**src/rtl/axis_fir_coeff_loader.sv**
```systemverilog
// axis_fir_coeff_loader
//   Writer side of the sequential FIR coefficient port. Accepts one AXI-Stream
//   packet of coefficient words, writes them to addresses 0..N_HALF-1 of the
//   symmetric filter's coefficient register, checks the packet length and
//   drives FILTER_HOLD so the system can stall filter input during an update.
//
//   Optional build macro: AXIS_FIR_COEFF_LOADER_SHADOW_EN
//     undefined - write-through: each accepted beat is written one cycle later.
//     defined   - beats are captured in a shadow buffer and only committed to
//                 the filter (as a burst of back-to-back writes) when the packet
//                 length is correct.
//
// Ports
//   CLK            in   single clock, all logic on posedge
//   RESET          in   synchronous, active-high
//   S_AXIS_TDATA   in   coefficient word (N_BYTES*8 bits)
//   S_AXIS_TVALID  in   coefficient word valid
//   S_AXIS_TLAST   in   last word of packet
//   S_AXIS_TREADY  out  loader ready
//   COEFF_ADDR     out  write address (zero-extended word index)
//   COEFF_DATA     out  write data, bit-exact copy of TDATA
//   COEFF_VALID    out  one-cycle write strobe per word
//   FILTER_HOLD    out  high while a coefficient update is in progress
//   LOAD_DONE      out  one-cycle pulse: correct packet fully written
//   LOAD_ERROR     out  one-cycle pulse: packet length was wrong

module axis_fir_coeff_loader #(
    parameter int unsigned N_BYTES          = 4,
    parameter int unsigned COEFF_ADDR_WIDTH = 6
) (
    input  logic                        CLK,
    input  logic                        RESET,
    input  logic [N_BYTES*8-1:0]        S_AXIS_TDATA,
    input  logic                        S_AXIS_TVALID,
    input  logic                        S_AXIS_TLAST,
    output logic                        S_AXIS_TREADY,
    output logic [COEFF_ADDR_WIDTH-1:0] COEFF_ADDR,
    output logic [N_BYTES*8-1:0]        COEFF_DATA,
    output logic                        COEFF_VALID,
    output logic                        FILTER_HOLD,
    output logic                        LOAD_DONE,
    output logic                        LOAD_ERROR
);

    localparam int unsigned DataW = N_BYTES * 8;
    localparam int unsigned IdxW  = COEFF_ADDR_WIDTH - 1;
    localparam int unsigned NHalf = 2 ** IdxW;
    localparam logic [IdxW-1:0] LastIdx = '1;

`ifdef AXIS_FIR_COEFF_LOADER_SHADOW_EN
    typedef enum logic [2:0] {StIdle, StLoad, StDrain, StResp, StCommit} state_e;
`else
    typedef enum logic [1:0] {StIdle, StLoad, StDrain, StResp} state_e;
`endif

    state_e            state_q;
    logic [IdxW-1:0]   idx_q;
    logic              accept;

    assign accept = S_AXIS_TVALID & S_AXIS_TREADY;

`ifdef AXIS_FIR_COEFF_LOADER_SHADOW_EN
    // Shadow buffer: no reset needed, a word is only read after being written
    // by a packet of correct length.
    logic [DataW-1:0] shadow_buf [NHalf];

    always_ff @(posedge CLK) begin
        if (accept && (state_q == StIdle || state_q == StLoad)) begin
            shadow_buf[idx_q] <= S_AXIS_TDATA;
        end
    end
`endif

    always_ff @(posedge CLK) begin
        if (RESET) begin
            state_q       <= StIdle;
            idx_q         <= '0;
            S_AXIS_TREADY <= 1'b0;
            COEFF_ADDR    <= '0;
            COEFF_DATA    <= '0;
            COEFF_VALID   <= 1'b0;
            FILTER_HOLD   <= 1'b0;
            LOAD_DONE     <= 1'b0;
            LOAD_ERROR    <= 1'b0;
        end else begin
            // Pulses default low; TREADY defaults high and is pulled low only
            // on entry to (or while staying in) a non-accepting state.
            COEFF_VALID   <= 1'b0;
            LOAD_DONE     <= 1'b0;
            LOAD_ERROR    <= 1'b0;
            S_AXIS_TREADY <= 1'b1;

            unique case (state_q)
                // IDLE always has idx_q == 0, so it shares the LOAD decoding.
                StIdle, StLoad: begin
                    if (accept) begin
`ifndef AXIS_FIR_COEFF_LOADER_SHADOW_EN
                        COEFF_VALID <= 1'b1;
                        COEFF_ADDR  <= {1'b0, idx_q};
                        COEFF_DATA  <= S_AXIS_TDATA;
                        FILTER_HOLD <= 1'b1;
`endif
                        if (S_AXIS_TLAST) begin
                            S_AXIS_TREADY <= 1'b0;
                            if (idx_q == LastIdx) begin
`ifdef AXIS_FIR_COEFF_LOADER_SHADOW_EN
                                // Word 0 is already in the buffer, so the
                                // first commit write issues right away.
                                state_q     <= StCommit;
                                COEFF_VALID <= 1'b1;
                                COEFF_ADDR  <= '0;
                                COEFF_DATA  <= shadow_buf[0];
                                FILTER_HOLD <= 1'b1;
                                idx_q       <= IdxW'(1);
`else
                                state_q   <= StResp;
                                LOAD_DONE <= 1'b1;
                                idx_q     <= '0;
`endif
                            end else begin
                                state_q    <= StResp;
                                LOAD_ERROR <= 1'b1;
                                idx_q      <= '0;
                            end
                        end else if (idx_q == LastIdx) begin
                            state_q <= StDrain;
                            idx_q   <= '0;
                        end else begin
                            state_q <= StLoad;
                            idx_q   <= idx_q + 1'b1;
                        end
                    end
                end
                StDrain: begin
                    if (accept && S_AXIS_TLAST) begin
                        state_q       <= StResp;
                        LOAD_ERROR    <= 1'b1;
                        S_AXIS_TREADY <= 1'b0;
                    end
                end
                StResp: begin
                    state_q     <= StIdle;
                    FILTER_HOLD <= 1'b0;
                end
`ifdef AXIS_FIR_COEFF_LOADER_SHADOW_EN
                StCommit: begin
                    // LOAD_DONE high means the final write is on the port now.
                    if (LOAD_DONE) begin
                        state_q     <= StIdle;
                        FILTER_HOLD <= 1'b0;
                        idx_q       <= '0;
                    end else begin
                        S_AXIS_TREADY <= 1'b0;
                        COEFF_VALID   <= 1'b1;
                        COEFF_ADDR    <= {1'b0, idx_q};
                        COEFF_DATA    <= shadow_buf[idx_q];
                        idx_q         <= idx_q + 1'b1;
                        if (idx_q == LastIdx) begin
                            LOAD_DONE <= 1'b1;
                        end
                    end
                end
`endif
                default: state_q <= StIdle;
            endcase
        end
    end

endmodule
```
**config.mk**
```make
export PLATFORM = ihp-sg13g2
export DESIGN_NAME = axis_fir_coeff_loader
export DESIGN_NICKNAME = d
export VERILOG_FILES = /design/src/rtl/axis_fir_coeff_loader.sv
export SDC_FILE = /design/constraint.sdc
export NUM_CORES = 1
export LEC_CHECK = 0
export BUFFER_PORTS_ARGS = -buffer_cell sg13g2_buf_2
export CAP_MARGIN = 20
export CORE_ASPECT_RATIO = 1.2
export CORE_MARGIN = 20
export CORE_UTILIZATION = 51
export CTS_CLUSTER_SIZE = 6
export DETAILED_ROUTE_END_ITERATION = 16
export PLACE_DENSITY_LB_ADDON = 0.2
export RECOVER_POWER = 50
export SYNTH_ARGS = -nofsm -noshare
export SYNTH_HDL_FRONTEND = slang
export SYNTH_SLANG_ARGS = --single-unit
```
**constraint.sdc**
```tcl
create_clock -name CLK -period 1.17 [get_ports CLK]
set_input_delay 0.0585 -clock CLK [delete_from_list [all_inputs] [get_ports CLK]]
set_output_delay 0.0585 -clock CLK [all_outputs]
set_load 0.01 [all_outputs]
```
==> metrics.md, run 1 <==
| Metric | Value |
|---|---|
| Clock tree buffer depth | 2 |
| Max FO, Critical Path | 8 |
| PortBufs | 77 |
| Initial Utilization | 0.529 |
| Layout Nets | 367 |
| Leak | 178 nW |
| Slew HR | 0.911 |
| Status | completed |
| Register area share after synthesis | 0.592 |
| Critical Path End Type | register |
| Setup CP Type | register to register |
| YS warnings | 1 |
| Post-route setup TNS | 0 ns |
| Placed inst area | 5070 sq um |
| CTS tree | done |
| Syn-to-layout area delta | 27.8% |
| Metal2 GRT Util | 0.171 |
| Initial antenna violation count | 0 |
| Die W | 121 microns |
| Critical Path RT | 1.28 ns |
| Hold endpoint | LOAD_ERROR |
| Reg-to-reg endpoint | idx_q[1] |
| Avg Cell Area, Syn | 21.6 sq um |
| Commonest non-fill, non-tap cell in the layout | buf_1 |
| Top cells by area, synth | dfrbpq_1 (59%), mux2_1 (16%), nor2b_1 (8.5%) |
| Synth Instances | 188 |
| Worst-Skew Late Latency | 0.24 ns |
| Unrepaired setup endpoints after global routing | false |
| Largest net degree at the start of global routing | 9 |
| MaxCap Viol Count | 0 |
| Synth top area share | 0.592 |
| Hold Crit Class | input pin to register |
| Finished Cell Area | 5180 sq um |
| Worst-Margin Slew | 0.222 ns |
| GR Util Metal4 | 0 |
| Clk sinks | 49 |
| Reg2reg path depth | 5 |
| Final setup vio count | 0 |
| Buf/Inv on CP | 2 |
| N_diodes | 0 |
| Critical Path Start Type | register |
| N_taps | 0 |
| Crit-path slowest cell | dfrbpq_1 |
| Seq. cell area | 2400 sq um |
| Pins over their fanout limit | 0 |
| Crit path launch | state_q[1] |
| Worst R2R Setup Slack | 0.11 ns |
| Final Slew Violations | 0 |
| Worst hold stages | 3 |
| IO Pins | 79 |
| Cts bufs inserted | 9 |
| HPWL after DPL | 5.98 mm |
| Critical Path, Cell by Cell | nand3b_1 -> buf_2 -> buf_1 -> or4_1 -> a21oi_1 |
| Max Fclk | 944 MHz |
| Commonest cells after routing, fill and taps aside | buf_1 (57), dfrbpq_1 (49), tiehi (49), buf_2 (39), nor2b_1 (38) |
| Metal3 Use GR | 0.0861 |
| H-tree levels | 3 |
| Worst Clk Skew | 0.00339 ns |
| Drt wl/cell | 21.8 microns |
| Starting DRT DRC Count | 69 |
| Netlist cell types | 24 |
| Post-layout min period | 1.06 ns |
| Routed WL | 7.34 mm |
| CTS resizes | 0 |
| Post-DR vias/cell | 4.68 |
| DR vias | 1573 |
| First-pass GRT wire length | 11.2 mm |
| Die H | 138 microns |
| Core Area | 7670 sq um |
| Mapped Area | 4060 sq um |
| Tot GR Track Use | 0.0621 |
| #FFs+latches synth | 49 |
| GPL Wtd Cong | 0.491 |
| Drt pass-1 iters | 4 |
| Final antenna-violating net count | 0 |
| Share of cells above drive strength 1 | 0.143 |
| Worst Hold Launch | S_AXIS_TVALID |
| Number of global-route vias before repair | 1752 |
| Worst IR Drop VDD | 3.35 mV |
| Power Density | 644 nW/um^2 |
| Row count | 25 |
| Clk root buf | buf_4 |
| GR peak layer | Metal2 |
| Cell taking the most area after synthesis | dfrbpq_1 |
| Final hold viol count | 0 |
| Crit path DAT | 1.17 ns |
| Fillcell total | 389 |
| Multi-input logic area | 1440 sq um |
| Overflow after GRT | 0 |
| Max incr delay on CP | 0.22 ns |
| Die area | 16700 sq um |
| Cell family with most CP delay | simple AND/OR/NAND/NOR gates |
| Clk slew on worst S/H paths | 0.05 ns |
| Drt drc | 0 |
| Ys flop type | dfrbpq_1 |
| R2r startpoint | state_q[1] |
| Final worst-path cycle share | 0.905 |
-- where the power goes --
group          switching, mW  total, mW  internal (mW)
registers             0.0235       2.36           2.34
logic                  0.129      0.297          0.168
clock network          0.372      0.673          0.301
total                  0.525       3.34           2.81
-- per-layer routing --
layer	vias to the layer above	wire length [microns]
Metal5	-	0
Metal4	0	21
Metal3	10	2880
Metal2	643	4430
Metal1	920	-
-- synthesized netlist by cell type (3+ instances only) --
master    count
buf_8         4
nand2_1       5
a21oi_1      10
nand2b_1      3
buf_1         7
or4_1         4
nor3_1        3
inv_1         4
o21ai_1       5
nor2_1        3
dfrbpq_1     49
nor4_1        4
nor2b_1      38
mux2_1       36
-- layout make-up --
| type | instances | area share |
|---|---|---|
| repair buffers | 97 | 0.151 |
| flip-flops and latches | 49 | 0.463 |
| multi-input cells | 120 | 0.279 |
| inverters | 4 | 0.00420 |
| tie cells | 50 | 0.0700 |
| clock inverters | 7 | 0.00735 |
| clock buffers | 9 | 0.0252 |
-- cells by family after synthesis --
kind of cell	Yosys count	share of synthesized area
AO/OA/AOI/OAI	17	0.0394
buffers and inverters	17	0.0483
flip-flops	49	0.592
multiplexers	36	0.161
other	2	0.00358
AND/OR/NAND/NOR	67	0.156
-- through the flow --
stage	hold slack (ns)	total power [mW]	std cells	util	setup WS (ns)
final	0.0520	3.34	336	0.676	0.111
after global routing	0.0456	3.45	336	0.676	0.0143
after CTS	0.000221	3.37	335	0.684	0.0993
after detailed placement	0.248	2.71	319	0.662	0.115
after global placement	0.244	2.70	319	0.662	0.151
after floorplan	0.123	2.60	236	-	0.292
-- worst reg2reg max path, stage delays in order, from the launching register on --
cell and delay, ns:
dfrbpq_1 0.22, nand3b_1 0.14, buf_2 0.13, buf_1 0.17, or4_1 0.19, a21oi_1 0.08
-- timing repair --
item | 4_1_cts | 5_1_grt
hold buffers | 0 | 1
setup buffers | 0 | 0
endpoints found under the hold margin | 0 | 4
-- how the worst max path moves through the flow --
stage	endpoint	slack, ns	depth (start not counted)
finish	idx_q[1]	0.11	5
global route	COEFF_DATA[18]	0.01	5
CTS	idx_q[1]	0.1	5
detailed placement	COEFF_ADDR[1]	0.12	5
global placement	COEFF_DATA[24]	0.15	5
floorplan	idx_q[2]	0.29	5
-- sequential cells by signal (all words and copies together) (netlist names) --
| signal | count |
|---|---|
| LOAD_DONE | 1 |
| state_q | 2 |
| COEFF_DATA | 32 |
| COEFF_ADDR | 5 |
| FILTER_HOLD | 1 |
| S_AXIS_TREADY | 1 |
| COEFF_VALID | 1 |
| idx_q | 5 |
| LOAD_ERROR | 1 |
Note: power is estimated with default switching activity, not from simulation.
==> run 2: changes to the inputs <==
Settings changed: CELL_PAD_IN_SITES_DETAIL_PLACEMENT from default to 0, CELL_PAD_IN_SITES_GLOBAL_PLACEMENT from default to 1, CORE_UTILIZATION 51 to 41.
==> run 2 against run 1 <==
Global-route usage fell by 0.83 points. Via count fell by 1.4%. Non-clock buffer count fell by 1. Setup slack improved by 0.020 ns. Clock power barely moved. Critical path depth did not move. Power barely moved. Wire length fell by 0.71%. Cell count fell by 0.30%. Register-to-register slack improved by 0.02 ns. Sequential power barely moved. Highest routed layer unchanged.
==> metrics.md, run 2 (same netlist as run 1, synthesis figures left out) <==
| Metric | Value |
|---|---|
| HPWL after DPL | 5.90 mm (was 5.98 mm) |
| Layout Nets | 366 (was 367) |
| Critical Path End | COEFF_DATA[21] (was idx_q[1]) |
| Final setup vio count | 0 (unchanged) |
| Row count | 28 (was 25) |
| GPL Wtd Cong | 0.534 (was 0.491) |
| Commonest cells after routing, fill and taps aside | buf_1 (56), dfrbpq_1 (49), tiehi (49), buf_2 (39), nor2b_1 (38) (was buf_1 (57), dfrbpq_1 (49), tiehi (49), buf_2 (39), nor2b_1 (38)) |
| H-tree levels | 3 (unchanged) |
| Most flop-heavy register | COEFF_DATA (unchanged) |
| Final worst-path cycle share | 0.889 (was 0.905) |
| Die W | 131 microns (was 121 microns) |
| Hold Crit Class | input pin to register (unchanged) |
| Clock tree buffer depth | 2 (unchanged) |
| Commonest non-fill, non-tap cell in the layout | buf_1 (unchanged) |
| Final Slew Violations | 0 (unchanged) |
| Initial antenna violation count | 0 (unchanged) |
| Largest net degree at the start of global routing | 9 (unchanged) |
| PortBufs | 77 (unchanged) |
| Number of global-route vias before repair | 1690 (was 1752) |
| Critical Path RT | 1.28 ns (about the same) |
| Post-DR vias/cell | 4.63 (was 4.68) |
| MaxCap Viol Count | 0 (unchanged) |
| Fin cells | 335 (was 336) |
| Regs by FF count | COEFF_DATA: 32 flops, COEFF_ADDR: 5 flops, idx_q: 5 flops (unchanged) |
| Worst-Margin Slew | 0.246 ns (was 0.222 ns) |
| Initial Utilization | 0.425 (was 0.529) |
| Metal3 Use GR | 0.0723 (was 0.0861) |
| Post-route setup TNS | 0 ns (unchanged) |
| Worst R2R Setup Slack | 0.13 ns (was 0.11 ns) |
| Overall power | 3.34 mW (about the same) |
| Cts bufs inserted | 9 (unchanged) |
| Syn-to-layout area delta | 27.8% (unchanged) |
| Setup CP Type | register to register (unchanged) |
| Inst Count DP | 318 (was 319) |
| Crit path DAT | 1.15 ns (was 1.17 ns) |
| N_diodes | 0 (unchanged) |
| Worst-Skew Late Latency | 0.23 ns (was 0.24 ns) |
| CTS tree | done (unchanged) |
| Die area | 19500 sq um (was 16700 sq um) |
| Reg-to-reg endpoint | COEFF_DATA[21] (was idx_q[1]) |
| Routed WL | 7.28 mm (was 7.34 mm) |
| Drt drc | 0 (unchanged) |
| Post-layout util | 0.543 (was 0.676) |
| Share of cells above drive strength 1 | 0.146 (was 0.143) |
| Core Area | 9550 sq um (was 7670 sq um) |
| Hold_buf cts | 0 (unchanged) |
| Drt wl/cell | 21.7 microns (was 21.8 microns) |
| Final hold viol count | 0 (unchanged) |
| Drt pass-1 iters | 4 (unchanged) |
| Starting DRT DRC Count | 43 (was 69) |
| Overflow after GRT | 0 (unchanged) |
| First-pass GRT wire length | 11.2 mm (about the same) |
| Worst hold stages | 2 (was 3) |
| GR Util Metal4 | 0 (unchanged) |
| Tot GR Track Use | 0.0538 (was 0.0621) |
| Clk root buf | buf_4 (unchanged) |
| Largest register FFs | 32 (unchanged) |
| GR peak layer | Metal2 (unchanged) |
| Unrepaired setup endpoints after global routing | false (unchanged) |
| Final antenna-violating net count | 0 (unchanged) |
| IO Pins | 79 (unchanged) |
| Metal2 GRT Util | 0.155 (was 0.171) |
| R2r startpoint | state_q[1] (unchanged) |
| Status | completed (unchanged) |
| Max Fclk | 962 MHz (was 944 MHz) |
| Minimum hold slack | 0.0237 ns (was 0.0520 ns) |
| Leak | 288 nW (was 178 nW) |
| Worst IR Drop VDD | 5.61 mV (was 3.35 mV) |
| N_taps | 0 (unchanged) |
| Critical Path End Type | register (unchanged) |
| Fillcell total | 568 (was 389) |
| Die H | 149 microns (was 138 microns) |
| Power Density | 644 nW/um^2 (about the same) |
| DR vias | 1551 (was 1573) |
| Multi-input logic area | 1440 sq um (unchanged) |
| Crit path launch | state_q[1] (unchanged) |
| Max FO, Critical Path | 8 (unchanged) |
| Worst Clk Skew | 0.00354 ns (was 0.00339 ns) |
| Seq. cell area | 2400 sq um (unchanged) |
| Clk sinks | 49 (unchanged) |
| Reg2reg path depth | 5 (unchanged) |
| Critical Path Start Type | register (unchanged) |
| Clk slew on worst S/H paths | 0.05 ns (about the same) |
| Slew HR | 0.902 (was 0.911) |
| Post-layout min period | 1.04 ns (was 1.06 ns) |
| Pins over their fanout limit | 0 (unchanged) |
==> run 2: cell types whose count changed in the layout (fill, tap and decap cells not counted), sizes merged <==
cell | previous run | this run
dlygate4sd3 | 1 | 0
==> run 2: metrics by stage <==
step	cell area [sq um]	setup slack [ns]
CTS	5250	0.0738
floorplan	4400	0.292
detailed placement	5080	0.0943
global placement	5080	0.161
global route	5180	0.0487
finish	5180	0.130
==> run 2: worst min path at each step <==
stage | from | endpoint | slack (ns)
final | RESET | COEFF_VALID | 0.02
after global placement | RESET | COEFF_VALID | 0.28
after CTS | RESET | COEFF_VALID | 0.02
after global routing | RESET | COEFF_VALID | 0.02
after floorplan | RESET | COEFF_VALID | 0.12
after detailed placement | RESET | COEFF_VALID | 0.28
==> run 2: cell type report <==
type,instances,share of cell area
clock buffers,9,0.0252
tie cells,50,0.0700
multi-input cells,120,0.279
repair buffers,96,0.151
inverters,4,0.00420
clock inverters,7,0.00735
flip-flops and latches,49,0.463
==> run 2: what timing repair did <==
item | CTS | global route
setup endpoints to repair | 0 | 1
setup buffers | 0 | 1
hold endpoints to repair | 0 | 0
resized for setup | 0 | 0
==> run 2: where the power goes <==
group / internal, mW / switching, mW
clock: 0.301 / 0.372
combinational: 0.170 / 0.128
sequential: 2.34 / 0.0233
==> run 2: critical path, stage by stage (launching register included) <==
cell and delay [ns]:
dfrbpq_1 0.21, nand3b_1 0.17, buf_8 0.12, buf_2 0.14, mux2_1 0.16, nor2b_1 0.11
==> run 2: routing by layer <==
metal,up-vias,wire [microns]
Metal5,-,0
Metal4,0,76
Metal3,22,2750
Metal2,609,4450
Metal1,920,-
==> run 3: changes to the inputs <==
Settings changed: BUFFER_PORTS_ARGS -buffer_cell sg13g2_buf_2 to default, CORE_UTILIZATION 41 to 49, DONT_BUFFER_PORTS from default to 1, SLEW_MARGIN from default to 0.
==> run 3 against run 2 <==
First-iteration DRC count grew 81%. Final area shrank 11%. Clock skew is essentially flat. Hold slack lost 0.14 ns. Global-route usage grew 0.67 points. Via count shrank 8.0%. Largest power group unchanged. Non-clock buffer count shrank 79. Clock power shrank 2%. Wire length grew 1.0%. Sequential share of layout area grew 5.8 points. Setup slack lost 0.047 ns. Flip-flop and latch count is the same. The run now ends with hold timing unresolved.
==> metrics.md, run 3 (same netlist as run 1, synthesis figures left out) <==
| Metric | Value |
|---|---|
| Status | finished, violations left (was completed) |
| Failing checks | hold timing |
| N_diodes | 0 (unchanged) |
| Syn-to-layout area delta | 13.7% (was 27.8%) |
| Die area | 17200 sq um (was 19500 sq um) |
| IO Pins | 79 (unchanged) |
| HPWL after DPL | 5.52 mm (was 5.90 mm) |
| Finished Cell Area | 4610 sq um (was 5180 sq um) |
| Critical Path, Cell by Cell | buf_2 -> nand2_1 -> nor3_1 -> nor2_1 -> dlygate4sd3_1 (was nand3b_1 -> buf_8 -> buf_2 -> mux2_1 -> nor2b_1) |
| Most flop-heavy register | COEFF_DATA (unchanged) |
| Crit path DAT | 1.20 ns (was 1.15 ns) |
| Tot GR Track Use | 0.0605 (was 0.0538) |
| Overflow after GRT | 0 (unchanged) |
| Post-layout min period | 1.09 ns (was 1.04 ns) |
| Layout Nets | 287 (was 366) |
| Clk sinks | 49 (unchanged) |
| Final hold viol count | 43 (was 0) |
| Starting DRT DRC Count | 78 (was 43) |
| PortBufs | 0 (was 77) |
| Commonest cells after routing, fill and taps aside | tiehi (49), dfrbpq_1 (48), nor2b_1 (38), mux2_1 (36), buf_4 (12) (was buf_1 (56), dfrbpq_1 (49), tiehi (49), buf_2 (39), nor2b_1 (38)) |
| GPL Wtd Cong | 0.517 (was 0.534) |
| Unrepaired setup endpoints after global routing | false (unchanged) |
| Clock tree buffer depth | 2 (unchanged) |
| Regs by FF count | COEFF_DATA: 32 flops, COEFF_ADDR: 5 flops, idx_q: 5 flops (unchanged) |
| Initial antenna violation count | 0 (unchanged) |
| Die W | 123 microns (was 131 microns) |
| Minimum hold slack | -0.121 ns (was 0.0237 ns) |
| Largest register FFs | 32 (unchanged) |
| Setup CP Type | register to register (unchanged) |
| Initial Utilization | 0.520 (was 0.425) |
| Die H | 140 microns (was 149 microns) |
| Placed inst area | 4320 sq um (was 5080 sq um) |
| Critical Path Start Type | register (unchanged) |
| Row count | 25 (was 28) |
| Final Slew Violations | 0 (unchanged) |
| Fillcell total | 405 (was 568) |
| Routed WL | 7.36 mm (was 7.28 mm) |
| First-pass GRT wire length | 11.2 mm (unchanged) |
| Core Area | 7800 sq um (was 9550 sq um) |
| Drt drc | 0 (unchanged) |
| Share of cells above drive strength 1 | 0.0586 (was 0.146) |
| Metal2 GRT Util | 0.170 (was 0.155) |
| Cts bufs inserted | 9 (unchanged) |
| Clk slew on worst S/H paths | 0.05 ns (about the same) |
| GR Util Metal4 | 0 (unchanged) |
| Crit-path slowest cell | dlygate4sd3_1 (was dfrbpq_1) |
| Max incr delay on CP | 0.37 ns (was 0.21 ns) |
| Critical Path RT | 1.28 ns (about the same) |
| Final setup vio count | 0 (unchanged) |
| Worst Clk Skew | 0.00338 ns (was 0.00354 ns) |
| DR vias | 1427 (was 1551) |
| Number of global-route vias before repair | 1481 (was 1690) |
| Leak | 221 nW (was 288 nW) |
| Worst-Margin Slew | 0.222 ns (was 0.246 ns) |
| MaxCap Viol Count | 0 (unchanged) |
| H-tree levels | 3 (unchanged) |
| Hold_buf cts | 7 (was 0) |
| GR peak layer | Metal2 (unchanged) |
| Overall power | 3.26 mW (was 3.34 mW) |
| Critical Path End Type | register (unchanged) |
| Metal3 Use GR | 0.0840 (was 0.0723) |
| Post-CTS setup buffer count | 0 (unchanged) |
| Power Density | 707 nW/um^2 (was 644 nW/um^2) |
| CTS tree | done (unchanged) |
| Worst IR Drop VDD | 4.59 mV (was 5.61 mV) |
| Final worst-path cycle share | 0.929 (was 0.889) |
| Commonest non-fill, non-tap cell in the layout | tiehi (was buf_1) |
| Pins over their fanout limit | 0 (unchanged) |
| Slew HR | 0.912 (was 0.902) |
| N_taps | 0 (unchanged) |
| Post-route setup TNS | 0 ns (unchanged) |
| Hold Crit Class | input pin to register (unchanged) |
| Max FO, Critical Path | 4 (was 8) |
| Drt wl/cell | 28.7 microns (was 21.7 microns) |
| Max Fclk | 920 MHz (was 962 MHz) |
| Clk root buf | buf_4 (unchanged) |
| Largest net degree at the start of global routing | 50 (was 9) |
| Final antenna-violating net count | 0 (unchanged) |
| Drt pass-1 iters | 4 (unchanged) |
| Post-DR vias/cell | 5.57 (was 4.63) |
| Worst-Skew Late Latency | 0.23 ns (about the same) |
==> run 3: changes by cell type in the layout (fill, tap and decap cells not counted), sizes merged <==
cell,delta
buf,-86
dlygate4sd3,+7
==> run 3: layer usage <==
metal / wire (microns) / part of all wire
Metal4: 77 / 0.010
Metal2: 4500 / 0.61
Metal5: 0 / 0
Metal3: 2780 / 0.38
==> run 3: cell type report <==
type                    instances  area [sq um]  share of cell area
clock buffers                   9           131              0.0283
multi-input cells             120          1440               0.313
inverters                       4          21.8             0.00472
tie cells                      50           363              0.0787
repair buffers                 17           212              0.0460
clock inverters                 7          38.1             0.00826
flip-flops and latches         49          2400               0.521
==> run 3: what timing repair did <==
| item | in CTS | in global routing |
|---|---|---|
| endpoints found under the hold margin | 49 | 43 |
| gates resized for setup | 0 | 4 |
| setup endpoints to repair | 0 | 18 |
==> run 3: worst max-delay path: cells and delay by family, from the launching register on <==
kind                   cells  cell delay, ns
flip-flops                 1            0.19
AND/OR/NAND/NOR            3            0.28
buffers and inverters      2            0.49
==> run 3: metrics by stage <==
| stage | util | worst slack (ns) | hold slack (ns) | std cells |
|---|---|---|---|---|
| 2_1_floorplan | - | 0.292 | 0.123 | 236 |
| 3_3_place_gp | 0.553 | 0.137 | 0.130 | 233 |
| 3_5_place_dp | 0.553 | 0.0785 | 0.132 | 233 |
| 4_1_cts | 0.590 | 0.0537 | -0.116 | 256 |
| 5_1_grt | 0.591 | 0.0270 | -0.137 | 256 |
| 6_report | 0.591 | 0.0830 | -0.121 | 256 |
==> run 3: worst paths after layout <==
check | from | to | slack [ns] | cells past startpoint
worst max-delay path | S_AXIS_TREADY | S_AXIS_TREADY | 0.08 | 5
worst min-delay path | RESET | COEFF_DATA[22] | -0.12 | 1
worst max register to register | S_AXIS_TREADY | S_AXIS_TREADY | 0.08 | 5
worst min register to register | state_q[0] | state_q[0] | 0.34 | 2
==> run 3: power breakdown <==
group | switching [mW] | total (mW) | internal (mW)
registers | 0.0455 | 2.39 | 2.34
clock network | 0.359 | 0.660 | 0.301
logic | 0.0805 | 0.212 | 0.132
total | 0.485 | 3.26 | 2.78
